[src/rtl/vga_timing_gen.sv]
// Raster timing generator: pixel-enable divider, h/v counters, registered sync/enable/start decodes
// and a frame counter over a parametrised active/porch/sync layout.
module vga_timing_gen #(
    parameter int unsigned H_ACTIVE = 640,
    parameter int unsigned H_FP     = 16,
    parameter int unsigned H_SYNC   = 96,
    parameter int unsigned H_BP     = 48,
    parameter int unsigned V_ACTIVE = 480,
    parameter int unsigned V_FP     = 10,
    parameter int unsigned V_SYNC   = 2,
    parameter int unsigned V_BP     = 33,
    parameter bit          HS_POL   = 1'b0,
    parameter bit          VS_POL   = 1'b0,
    parameter int unsigned CLK_DIV  = 2,
    parameter int unsigned CW       = 10
) (
    input  logic          clk,
    input  logic          reset,
    input  logic          en,
    output logic          pix_en,
    output logic [CW-1:0] hcount,
    output logic [CW-1:0] vcount,
    output logic          hsync,
    output logic          vsync,
    output logic          display_on,
    output logic          line_start,
    output logic          frame_start,
    output logic [7:0]    frame_cnt
);

    localparam int unsigned H_TOTAL = H_ACTIVE + H_FP + H_SYNC + H_BP;
    localparam int unsigned V_TOTAL = V_ACTIVE + V_FP + V_SYNC + V_BP;
    localparam int unsigned HS_BEG  = H_ACTIVE + H_FP;
    localparam int unsigned HS_END  = H_ACTIVE + H_FP + H_SYNC;
    localparam int unsigned VS_BEG  = V_ACTIVE + V_FP;
    localparam int unsigned VS_END  = V_ACTIVE + V_FP + V_SYNC;
    localparam int unsigned DW      = (CLK_DIV > 1) ? $clog2(CLK_DIV) : 1;

    localparam logic [DW-1:0] DIV_LAST = DW'(CLK_DIV - 1);
    localparam logic [CW-1:0] H_LAST   = CW'(H_TOTAL - 1);
    localparam logic [CW-1:0] V_LAST   = CW'(V_TOTAL - 1);

    if (CLK_DIV < 1) begin : g_div_check
        $error("vga_timing_gen: CLK_DIV must be at least 1");
    end
    if ((H_TOTAL > (32'd1 << CW)) || (V_TOTAL > (32'd1 << CW))) begin : g_cw_check
        $error("vga_timing_gen: CW too narrow for H_TOTAL-1 / V_TOTAL-1");
    end

    logic [DW-1:0] div_cnt;
    logic          started;
    logic          step;
    logic [CW-1:0] h_nxt;
    logic [CW-1:0] v_nxt;
    logic          f_wrap;
    logic          hs_act;
    logic          vs_act;
    logic          de_nxt;

    assign step = pix_en & en;

    always_ff @(posedge clk or negedge reset) begin
        if (!reset) begin
            div_cnt <= '0;
            pix_en  <= 1'b0;
        end else if (en) begin
            pix_en  <= (div_cnt == DIV_LAST);
            div_cnt <= (div_cnt == DIV_LAST) ? '0 : div_cnt + 1'b1;
        end else begin
            pix_en  <= 1'b0;
        end
    end

    // Decodes are taken from the next count values so they land on the same edge as the counters.
    always_comb begin
        h_nxt  = hcount;
        v_nxt  = vcount;
        f_wrap = 1'b0;
        if (!started) begin
            h_nxt = '0;
            v_nxt = '0;
        end else if (hcount == H_LAST) begin
            h_nxt = '0;
            if (vcount == V_LAST) begin
                v_nxt  = '0;
                f_wrap = 1'b1;
            end else begin
                v_nxt = vcount + 1'b1;
            end
        end else begin
            h_nxt = hcount + 1'b1;
        end
        hs_act = (32'(h_nxt) >= HS_BEG) && (32'(h_nxt) < HS_END);
        vs_act = (32'(v_nxt) >= VS_BEG) && (32'(v_nxt) < VS_END);
        de_nxt = (32'(h_nxt) < H_ACTIVE) && (32'(v_nxt) < V_ACTIVE);
    end

    always_ff @(posedge clk or negedge reset) begin
        if (!reset) begin
            started     <= 1'b0;
            hcount      <= '0;
            vcount      <= '0;
            hsync       <= ~HS_POL;
            vsync       <= ~VS_POL;
            display_on  <= 1'b0;
            line_start  <= 1'b0;
            frame_start <= 1'b0;
            frame_cnt   <= '0;
        end else if (step) begin
            started     <= 1'b1;
            hcount      <= h_nxt;
            vcount      <= v_nxt;
            hsync       <= hs_act ? HS_POL : ~HS_POL;
            vsync       <= vs_act ? VS_POL : ~VS_POL;
            display_on  <= de_nxt;
            line_start  <= (h_nxt == '0);
            frame_start <= (h_nxt == '0) && (v_nxt == '0);
            if (f_wrap) begin
                frame_cnt <= frame_cnt + 1'b1;
            end
        end
    end

endmodule

[config.mk]
export PLATFORM = asap7
export DESIGN_NAME = vga_timing_gen
export DESIGN_NICKNAME = d
export VERILOG_FILES = /design/src/rtl/vga_timing_gen.sv
export SDC_FILE = /design/constraint.sdc
export NUM_CORES = 1
export LEC_CHECK = 0
export BUFFER_PORTS_ARGS = -buffer_cell BUFx2_ASAP7_75t_R
export CAP_MARGIN = 20
export CORE_MARGIN = 2.5
export CORE_UTILIZATION = 45
export CORNER = BC
export DETAILED_ROUTE_END_ITERATION = 10
export PLACE_DENSITY = 0.67
export SYNTH_ARGS = -nofsm -noshare
export SYNTH_HDL_FRONTEND = slang
export SYNTH_SLANG_ARGS = --single-unit
[constraint.sdc]
# times in ps, capacitances in fF
create_clock -name clk -period 330 [get_ports clk]
set_input_delay 0 -clock clk [delete_from_list [all_inputs] [get_ports clk]]
set_output_delay 0 -clock clk [all_outputs]
set_load 5 [all_outputs]
==> results of run 1 <==
stage by stage:
step           setup slack, ps  utilization (%)  area (µm²)
2_1_floorplan             60.2                -        35.3
3_3_place_gp              62.9             53.8        38.7
3_5_place_dp              59.5             53.8        38.7
4_1_cts                   56.1             55.6        40.0
5_1_grt                   47.8             55.7        40.0
6_report                  52.8             55.7        40.0
worst max-delay path, stage by stage (launching register included):
cell,delay (ps)
DFFASRHQNx1,56
OR5x1,53
OR4x1,34
BUFx3,26
OA21x2,23
OR5x1,32
OR5x1,33
OA21x2,14
logic make-up after synthesis:
logic type      share of synthesized area [%]
other cells                             0.129
simple gates                             27.5
compound gates                           18.4
buf+inv                                  8.76
xor+xnor                                 4.83
flops                                    40.4
layout by cell type (no fill, tap or decap), types with 2 or more instances in the layout:
cell type	n
OAI21x1	9
BUFx2	52
TIEHIx1	36
XNOR2x1	2
AND4x1	9
BUFx3	3
OA211x2	4
OA21x2	15
OR3x1	15
AND3x1	4
OR5x1	8
INVx1	36
AO21x1	18
OR4x1	17
OR2x2	10
AO32x1	5
AND2x2	12
XNOR2x2	8
AOI21x1	3
NAND2x1	7
DFFASRHQNx1	36
NOR2x1	16
power groups by stage:
stage	combinational (W)	sequential (W)	clock [W]
after floorplan	0.000186	0.000202	0
after global placement	0.000223	0.000214	0
after detailed placement	0.000224	0.000215	0
after CTS	0.000226	0.000210	0.0000975
after global routing	0.000237	0.000213	0.000103
final	0.000224	0.000211	0.0000965
state kept, by name (all words and copies together) (netlist names):
register,flops
display_on,1
div_cnt,1
frame_cnt,8
frame_start,1
hcount,10
hsync,1
line_start,1
pix_en,1
started,1
vcount,10
vsync,1
per-layer routing:
metal  global-route usage, %  routed length (µm)  up-vias
M7                         0                   0        -
M6                         0                   0        0
M5                      1.06                  16        0
M4                      2.67                  92       20
M3                      9.56                 350      144
M2                      11.2                 291     1432
M1                         -                   -     1001
final timing paths:
kind | end | cells after the start | start | slack (ps)
worst max-delay path | vsync | 7 | hcount[4] | 53
worst min-delay path | hsync | 6 | reset | 8
worst max register to register | vsync | 7 | hcount[4] | 53
worst min register to register | frame_cnt[7] | 1 | frame_cnt[7] | 40
max in group asynchronous | hcount[7] | 6 | reset | 267
min in group clk | started | 5 | en | 14
layout make-up:
| class | count | share of cell area [%] |
|---|---|---|
| Inverter | 37 | 4.08 |
| Tap cell | 62 | 4.52 |
| Clock buffer | 8 | 1.71 |
| Multi-Input combinational cell | 167 | 42.8 |
| Tie cell | 36 | 3.93 |
| Timing Repair Buffer | 48 | 8.85 |
| Sequential cell | 36 | 34.1 |
==> run summary, run 1 <==
worst hold path type -> in2async
final wirelength -> 750 µm
min Tclk post-route -> 277 ps
vias -> 2597
flops & latches, synth -> 36
I/O pins -> 37
row count -> 31
clock transition at the registers of the reported paths -> 25 ps
cell taking the most area after synthesis -> DFFASRHQNx1
Core Area -> 71.9 µm²
die width -> 13.7 µm
Avg Cell Area, Syn -> 0.132 µm²
sequential share of power -> 39.7%
peak supply drop -> 0.00263 V
post-CTS setup buffers -> 0
count of input and output buffers -> 36
vias in the first global route -> 2411
sw frac -> 42.1%
dpl cells -> 377
CTS tree -> done
Comb pwr share -> 42.2%
wire per inst -> 1.90 µm
clk sinks -> 36
Initial Utilization -> 47.0%
Area growth syn-to-layout -> 18.5%
Tot GR Track Use -> 5.02%
Startpoint Class -> register
1st-iter DRT viols -> 97
TNS Setup -> 0 ps
Max Root-Sink Buffers -> 2
Synth area leaders -> DFFASRHQNx1, OR4x1, AO21x1, INVx1, OA21x2
internal power -> 0.000307 W
Final Hold Fails -> 0
gpl congestion -> 0.574
DRT Pass-1 Iters -> 3
most frequent cells after synthesis -> DFFASRHQNx1, INVx1, AO21x1
post-synthesis cell area -> 33.8 µm²
largest net degree at the start of global routing -> 35
f_max -> 3610 MHz
CP Class -> reg2reg
area occupied by multi-input gates -> 17.1 µm²
Leakage -> 21.1 nW
Post-Syn Instances -> 257
Root Buffer -> BUFx2
register area -> 13.6 µm²
Clock Power Share -> 18.2%
Power Total -> 0.000531 W
number of CTS-inserted buffers -> 5
worst hold margin -> 8.10 ps
Net Sw Power -> 0.000224 W
max-cap viol count -> 0
Most used DFF post-synth -> DFFASRHQNx1
Worst-Margin Slew -> 128 ps
CTS resizes -> 0
YS warnings -> 1
PD cells -> 13300 nW/µm²
critical path peak fanout -> 16
Synth top area share -> 40.4%
first-pass GRT wire length -> 1220 µm
Synth async-reset ratio -> 100%
H-tree levels -> 2
Clk Latency, worst-skew pair -> 39 ps
Setup crit end kind -> register
share of layout cells above drive strength 1 -> 32.5%
hold buffers post-CTS -> 8
vias per std cell -> 6.59
ant diodes -> 0
Slew HR -> 60.1%
max-slew violation count -> 0
die height -> 13.7 µm
WP data required -> 366 ps
drt drc -> 0
Synth cell types -> 29
gr ovfl total -> 0
clk_skew -> 4.17 ps
hpwl dp -> 557 µm
register area share after synthesis -> 40.4%
fill count -> 403
Finished Layout Cells -> 394
RSZ-0062 raised after global routing -> no
Final setup viols -> 0
critical path arrival -> 313 ps
die area -> 187 µm²
nets@finish -> 334
status -> finished, final reports clean
Final Cycle Share -> 84.0%
Final ANT Viol Nets -> 0
No activity file was read; power rests on OpenSTA's default activity.
==> run 2, diff against run 1 <==
--- a/config.mk
+++ b/config.mk
@@ -11,7 +11,7 @@
 export CORE_UTILIZATION = 45
 export CORNER = BC
 export DETAILED_ROUTE_END_ITERATION = 10
-export PLACE_DENSITY = 0.67
+export PLACE_DENSITY = 0.69
 export SYNTH_ARGS = -nofsm -noshare
 export SYNTH_HDL_FRONTEND = slang
 export SYNTH_SLANG_ARGS = --single-unit
==> constraint.sdc (replaced) <==
# times in ps, capacitances in fF
create_clock -name clk -period 240 [get_ports clk]
set_input_delay 0 -clock clk [delete_from_list [all_inputs] [get_ports clk]]
set_output_delay 0 -clock clk [all_outputs]
set_load 5 [all_outputs]
==> run 2 against run 1 <==
- power grew 47%
- critical path depth unchanged
- critical path type unchanged
- first-iteration DRC count shrank 18%
- highest routed layer unchanged
- the run now ends with negative setup slack unresolved
==> run summary, run 2 (synthesis gave the netlist of run 1 again) <==
slowest CP cell -> DFFASRHQNx1 (unchanged)
Cell Chain, Critical Path -> OR5x1 > BUFx3 > OR5x1 > OA21x2 > OR4x1 > OR5x1 > OA21x2 (was OR5x1 > OR4x1 > BUFx3 > OA21x2 > OR5x1 > OR5x1 > OA21x2)
status -> complete, but fails checks (was finished, final reports clean)
Leakage -> 25.6 nW (was 21.1 nW)
Max Root-Sink Buffers -> 2 (unchanged)
clk_skew -> 3.63 ps (was 4.17 ps)
max-slew violation count -> 0 (unchanged)
min Tclk post-route -> 247 ps (was 277 ps)
vias per std cell -> 6.39 (was 6.59)
Final Cycle Share -> 103% (was 84.0%)
failing checks -> negative setup slack
CTS tree -> done (unchanged)
Startpoint Class -> register (unchanged)
Core Area -> 71.9 µm² (unchanged)
Initial Utilization -> 47.0% (unchanged)
Setup crit end kind -> register (unchanged)
WP data required -> 276 ps (was 366 ps)
clk sinks -> 36 (unchanged)
biggest regs -> hcount (10), vcount (10), frame_cnt (8) (unchanged)
critical path peak fanout -> 6 (was 16)
Clock Power Share -> 16.9% (was 18.2%)
Comb pwr share -> 48.9% (was 42.2%)
Worst Reg2Reg Path Length in Cells -> 7 (unchanged)
Routed M2 length -> 286 µm (was 291 µm)
M3 wire length -> 373 µm (was 350 µm)
CP Launch Point -> hcount[4] (unchanged)
Cells on Worst Hold Path -> 4
Bufs and invs on worst path -> 1 (unchanged)
f_max -> 4050 MHz (was 3610 MHz)
Tot GR Track Use -> 5.16% (was 5.02%)
commonest non-fill, non-tap cell in the layout -> BUFx2 (unchanged)
Clk Latency, worst-skew pair -> 39 ps (about the same)
Cell Area, Placed -> 41.7 µm² (was 38.7 µm²)
Net Sw Power -> 0.000318 W (was 0.000224 W)
Final Hold Fails -> 0 (unchanged)
DRT Pass-1 Iters -> 2 (was 3)
drt drc -> 0 (unchanged)
max-cap viol count -> 0 (unchanged)
Final ANT Viol Nets -> 0 (unchanged)
fin util -> 60.2% (was 55.7%)
Hold Path Sink -> started
clock transition at the registers of the reported paths -> 24 ps (was 25 ps)
1st-iter DRT viols -> 80 (was 97)
Worst path most repeated cell -> OR5x1 (unchanged)
area occupied by multi-input gates -> 17.2 µm² (was 17.1 µm²)
internal power -> 0.000463 W (was 0.000307 W)
Area growth syn-to-layout -> 28.0% (was 18.5%)
die height -> 13.7 µm (unchanged)
fin area -> 43.3 µm² (was 40.0 µm²)
PD cells -> 18100 nW/µm² (was 13300 nW/µm²)
nets@finish -> 370 (was 334)
Root Buffer -> BUFx2 (unchanged)
reg2reg start -> hcount[4] (unchanged)
Worst R2R Setup Slack -> -7 ps (was 53 ps)
first-pass GRT wire length -> 1260 µm (was 1220 µm)
Worst-Margin Slew -> 119 ps (was 128 ps)
register area -> 13.6 µm² (unchanged)
share of layout cells above drive strength 1 -> 39.4% (was 32.5%)
max incr delay on CP -> 46 ps (was 56 ps)
fill count -> 401 (was 403)
RSZ-0062 raised after global routing -> yes (was no)
hold_sp -> en
fin worst setup slack -> -6.76 ps (was 52.8 ps)
commonest cells after routing, fill and taps aside -> BUFx2, BUFx3, INVx1, DFFASRHQNx1, TIEHIx1 (was BUFx2, INVx1, DFFASRHQNx1, TIEHIx1, AO21x1)
wire per inst -> 1.82 µm (was 1.90 µm)
vias in the first global route -> 2579 (was 2411)
CP delay by family, top -> simple AND/OR/NAND/NOR gates (unchanged)
M4 routed WL -> 108 µm (was 92 µm)
die width -> 13.7 µm (unchanged)
final wirelength -> 781 µm (was 750 µm)
hpwl dp -> 598 µm (was 557 µm)
die area -> 187 µm² (unchanged)
I/O pins -> 37 (unchanged)
number of CTS-inserted buffers -> 5 (unchanged)
largest net degree at the start of global routing -> 35 (unchanged)
sequential share of power -> 34.1% (was 39.7%)
worst hold path type -> in2reg (was in2async)
H-tree levels -> 2 (unchanged)
gpl congestion -> 0.574 (unchanged)
Crit path depth -> 7 (unchanged)
sw frac -> 40.7% (was 42.1%)
vias -> 2746 (was 2597)
Final setup viols -> 4 (was 0)
peak supply drop -> 0.00432 V (was 0.00263 V)
count of input and output buffers -> 36 (unchanged)
CP Class -> reg2reg (unchanged)
ant diodes -> 0 (unchanged)
row count -> 31 (unchanged)
critical path arrival -> 283 ps (was 313 ps)
R2R Path End -> vsync (unchanged)
gr ovfl total -> 0 (unchanged)
Slew HR -> 62.7% (was 60.1%)
## run 2: final cells by class
type                       count  share of cell area, %
tap                           62                   4.18
tie                           36                   3.64
clock buffer                   8                   1.58
sequential                    36                   31.5
inverter                      37                   3.77
timing repair buffer          84                   15.5
multi-input combinational    167                   39.8
## run 2: what timing repair did
action | 4_1_cts | 5_1_grt
pin swaps | 3 | 5
setup endpoints to repair | 6 | 5
hold buffers | 8 | 0
endpoints found under the hold margin | 41 | 0
resized for setup | 0 | 0
setup buffers | 1 | 2
## run 2: worst max path at each step
stage                   endpoint
global route               vsync
global placement           vsync
CTS                        vsync
finish                     vsync
detailed placement         vsync
floorplan           frame_cnt[7]
## run 2: tightest hold or removal path: stages
cell	delay, ps
BUFx2	10
BUFx2	15
BUFx2	15
AO21x1	14
## run 2: power by group through the flow
| stage | combinational, W | clock [W] | sequential (W) |
|---|---|---|---|
| after floorplan | 0.000256 | 0 | 0.000278 |
| after global placement | 0.000375 | 0 | 0.000273 |
| after detailed placement | 0.000376 | 0 | 0.000273 |
| after CTS | 0.000380 | 0.000135 | 0.000267 |
| after global routing | 0.000400 | 0.000141 | 0.000270 |
| final | 0.000382 | 0.000132 | 0.000267 |
## run 2: through the flow
stage / instances / hold WS, ps / setup WS (ps) / TNS, ps / total power (W)
global route: 430 / 1.34 / -10.6 / -36.5 / 0.000811
detailed placement: 411 / 21.6 / -12.7 / -44.0 / 0.000649
CTS: 428 / 1.66 / -4.24 / -7.37 / 0.000783
finish: 430 / 1.69 / -6.76 / -17.6 / 0.000781
global placement: 411 / 21.0 / -9.21 / -27.8 / 0.000647
floorplan: 292 / -25.8 / -29.7 / -114 / 0.000534
## run 2: per-layer routing
layer	vias to the layer above	global-route usage (%)	part of all wire, %
M7	-	0	0
M6	0	0	0
M5	0	0.857	1.8
M4	19	2.83	14
M3	142	10.1	48
M2	1513	11.3	37
M1	1072	-	-
==> run 3, diff against run 2 <==
--- a/config.mk
+++ b/config.mk
@@ -11,7 +11,7 @@
 export CORE_UTILIZATION = 45
 export CORNER = BC
 export DETAILED_ROUTE_END_ITERATION = 10
-export PLACE_DENSITY = 0.69
+export PLACE_DENSITY = 0.67
 export SYNTH_ARGS = -nofsm -noshare
 export SYNTH_HDL_FRONTEND = slang
 export SYNTH_SLANG_ARGS = --single-unit
==> constraint.sdc (replaced) <==
# times in ps, capacitances in fF
create_clock -name clk -period 300 [get_ports clk]
set_input_delay 0 -clock clk [delete_from_list [all_inputs] [get_ports clk]]
set_output_delay 0 -clock clk [all_outputs]
set_load 5 [all_outputs]
==> run 3 against run 2 <==
- the flow now finishes without violations
- non-clock buffer count down 35
- critical path depth is the same
- setup slack improved by 33 ps
- sequential share of layout area increased by 2.4 points
- power is 24% lower
- via count is 2.5% lower
- hold slack improved by 0.50 ps
- sequential cell count did not move
- combinational power shrank 34%
- global-route usage is 0.071 points lower
- die area unchanged
- first-iteration DRC count is 48% higher
==> run summary, run 3 (synthesis gave the netlist of run 1 again) <==
sw frac -> 41.7% (was 40.7%)
RSZ-0062 raised after global routing -> no (was yes)
critical path arrival -> 310 ps (was 283 ps)
reg2reg start -> hcount[4] (unchanged)
DRT Pass-1 Iters -> 4 (was 2)
fin area -> 40.2 µm² (was 43.3 µm²)
fin worst setup slack -> 26.6 ps (was -6.76 ps)
clock transition at the registers of the reported paths -> 24 ps (about the same)
R2R Path End -> vsync (unchanged)
die height -> 13.7 µm (unchanged)
I/O pins -> 37 (unchanged)
peak supply drop -> 0.00331 V (was 0.00432 V)
post-CTS setup buffers -> 0 (was 1)
Comb pwr share -> 42.3% (was 48.9%)
M4 routed WL -> 95 µm (was 108 µm)
Cells on Worst Hold Path -> 5 (was 4)
max-slew violation count -> 0 (unchanged)
die width -> 13.7 µm (unchanged)
Core Area -> 71.9 µm² (unchanged)
critical path peak fanout -> 16 (was 6)
M3 wire length -> 354 µm (was 373 µm)
Worst Reg2Reg Path Length in Cells -> 7 (unchanged)
Clk Latency, worst-skew pair -> 39 ps (about the same)
first-pass GRT wire length -> 1230 µm (was 1260 µm)
gpl congestion -> 0.571 (was 0.574)
Routed M2 length -> 301 µm (was 286 µm)
gr ovfl total -> 0 (unchanged)
vias in the first global route -> 2478 (was 2579)
Net Sw Power -> 0.000247 W (was 0.000318 W)
share of layout cells above drive strength 1 -> 32.5% (was 39.4%)
count of input and output buffers -> 36 (unchanged)
Final Hold Fails -> 0 (unchanged)
Worst-Margin Slew -> 135 ps (was 119 ps)
internal power -> 0.000346 W (was 0.000463 W)
Clock Power Share -> 19.0% (was 16.9%)
TNS Setup -> 0 ps (was -17.6 ps)
CTS tree -> done (unchanged)
Leakage -> 21.4 nW (was 25.6 nW)
Startpoint Class -> register (unchanged)
vias -> 2677 (was 2746)
vias per std cell -> 6.79 (was 6.39)
fin util -> 55.9% (was 60.2%)
Final ANT Viol Nets -> 0 (unchanged)
1st-iter DRT viols -> 118 (was 80)
H-tree levels -> 2 (unchanged)
wire per inst -> 1.95 µm (was 1.82 µm)
largest net degree at the start of global routing -> 35 (unchanged)
CTS resizes -> 0 (unchanged)
worst hold path type -> in2reg (unchanged)
Hold Path Sink -> pix_en (was started)
nets@finish -> 335 (was 370)
Area growth syn-to-layout -> 18.9% (was 28.0%)
Final Cycle Share -> 91.1% (was 103%)
WP data required -> 336 ps (was 276 ps)
Root Buffer -> BUFx2 (unchanged)
clk sinks -> 36 (unchanged)
CP Class -> reg2reg (unchanged)
number of CTS-inserted buffers -> 5 (unchanged)
Max Root-Sink Buffers -> 2 (unchanged)
hold_sp -> en (unchanged)
Tot GR Track Use -> 5.09% (was 5.16%)
ant diodes -> 0 (unchanged)
PD cells -> 14800 nW/µm² (was 18100 nW/µm²)
commonest cells after routing, fill and taps aside -> BUFx2, INVx1, DFFASRHQNx1, TIEHIx1, AO21x1 (was BUFx2, BUFx3, INVx1, DFFASRHQNx1, TIEHIx1)
die area -> 187 µm² (unchanged)
drt drc -> 0 (unchanged)
biggest regs -> hcount (10), vcount (10), frame_cnt (8) (unchanged)
clk_skew -> 4.08 ps (was 3.63 ps)
status -> finished, final reports clean (was complete, but fails checks)
sequential share of power -> 38.7% (was 34.1%)
min Tclk post-route -> 273 ps (was 247 ps)
Setup crit end kind -> register (unchanged)
Slew HR -> 57.7% (was 62.7%)
commonest non-fill, non-tap cell in the layout -> BUFx2 (unchanged)
f_max -> 3660 MHz (was 4050 MHz)
Power Total -> 0.000593 W (was 0.000781 W)
max-cap viol count -> 0 (unchanged)
Final setup viols -> 0 (was 4)
Cell Area, Placed -> 38.9 µm² (was 41.7 µm²)
Worst R2R Setup Slack -> 27 ps (was -7 ps)
hpwl dp -> 562 µm (was 598 µm)
row count -> 31 (unchanged)
Initial Utilization -> 47.0% (unchanged)
final wirelength -> 767 µm (was 781 µm)
Setup WS pre-CTS -> 29.8 ps (was -12.7 ps)
==> run 3: layout make-up <==
cell class | instances | area, µm²
clock buffer | 7 | 0.714
fill | 421 | 31.7
inverter | 37 | 1.63
multi-input combinational | 167 | 17.1
sequential | 36 | 13.6
tap | 62 | 1.81
tie | 36 | 1.57
timing repair buffer | 49 | 3.65
==> run 3: timing repair <==
action / 4_1_cts / 5_1_grt
endpoints found under the hold margin: 41 / 0
hold buffers: 8 / 0
setup endpoints to repair: 0 / 0
==> run 3: power groups by stage <==
stage / registers [W] / logic, W / clock network [W]
floorplan: 0.000223 / 0.000205 / 0
global placement: 0.000233 / 0.000250 / 0
detailed placement: 0.000234 / 0.000251 / 0
CTS: 0.000229 / 0.000253 / 0.000114
global route: 0.000233 / 0.000263 / 0.000119
finish: 0.000229 / 0.000251 / 0.000113
==> run 3: critical path, cell delays in order (launching register included) <==
cell and delay [ps]:
DFFASRHQNx1 56, OR5x1 53, OR4x1 34, BUFx3 26, OA21x2 22, OR5x1 31, OR5x1 32, OA21x2 14
==> run 3: stage by stage <==
step,hold WS (ps),instances
global placement,20.6,379
CTS,0.766,394
global route,0.594,394
finish,2.19,394
detailed placement,21.0,379
floorplan,-25.8,292
==> run 3: how the worst max path moves through the flow <==
stage / from / end / slack [ps] / cells after the start
2_1_floorplan: hcount[4] / frame_cnt[7] / 30 / 8
3_3_place_gp: hcount[4] / vsync / 33 / 7
3_5_place_dp: hcount[4] / vsync / 30 / 7
4_1_cts: hcount[4] / vsync / 26 / 7
5_1_grt: hcount[4] / vsync / 19 / 7
6_report: hcount[4] / vsync / 27 / 7
==> run 3: metal layers <==
layer | share of wire, % | global-route usage, % | up-vias
M4 | 12 | 2.65 | 21
M7 | 0 | 0 | -
M3 | 46 | 9.49 | 163
M6 | 0 | 0 | 0
M1 | - | - | 1002
M5 | 2.1 | 1.01 | 0
M2 | 39 | 11.7 | 1491
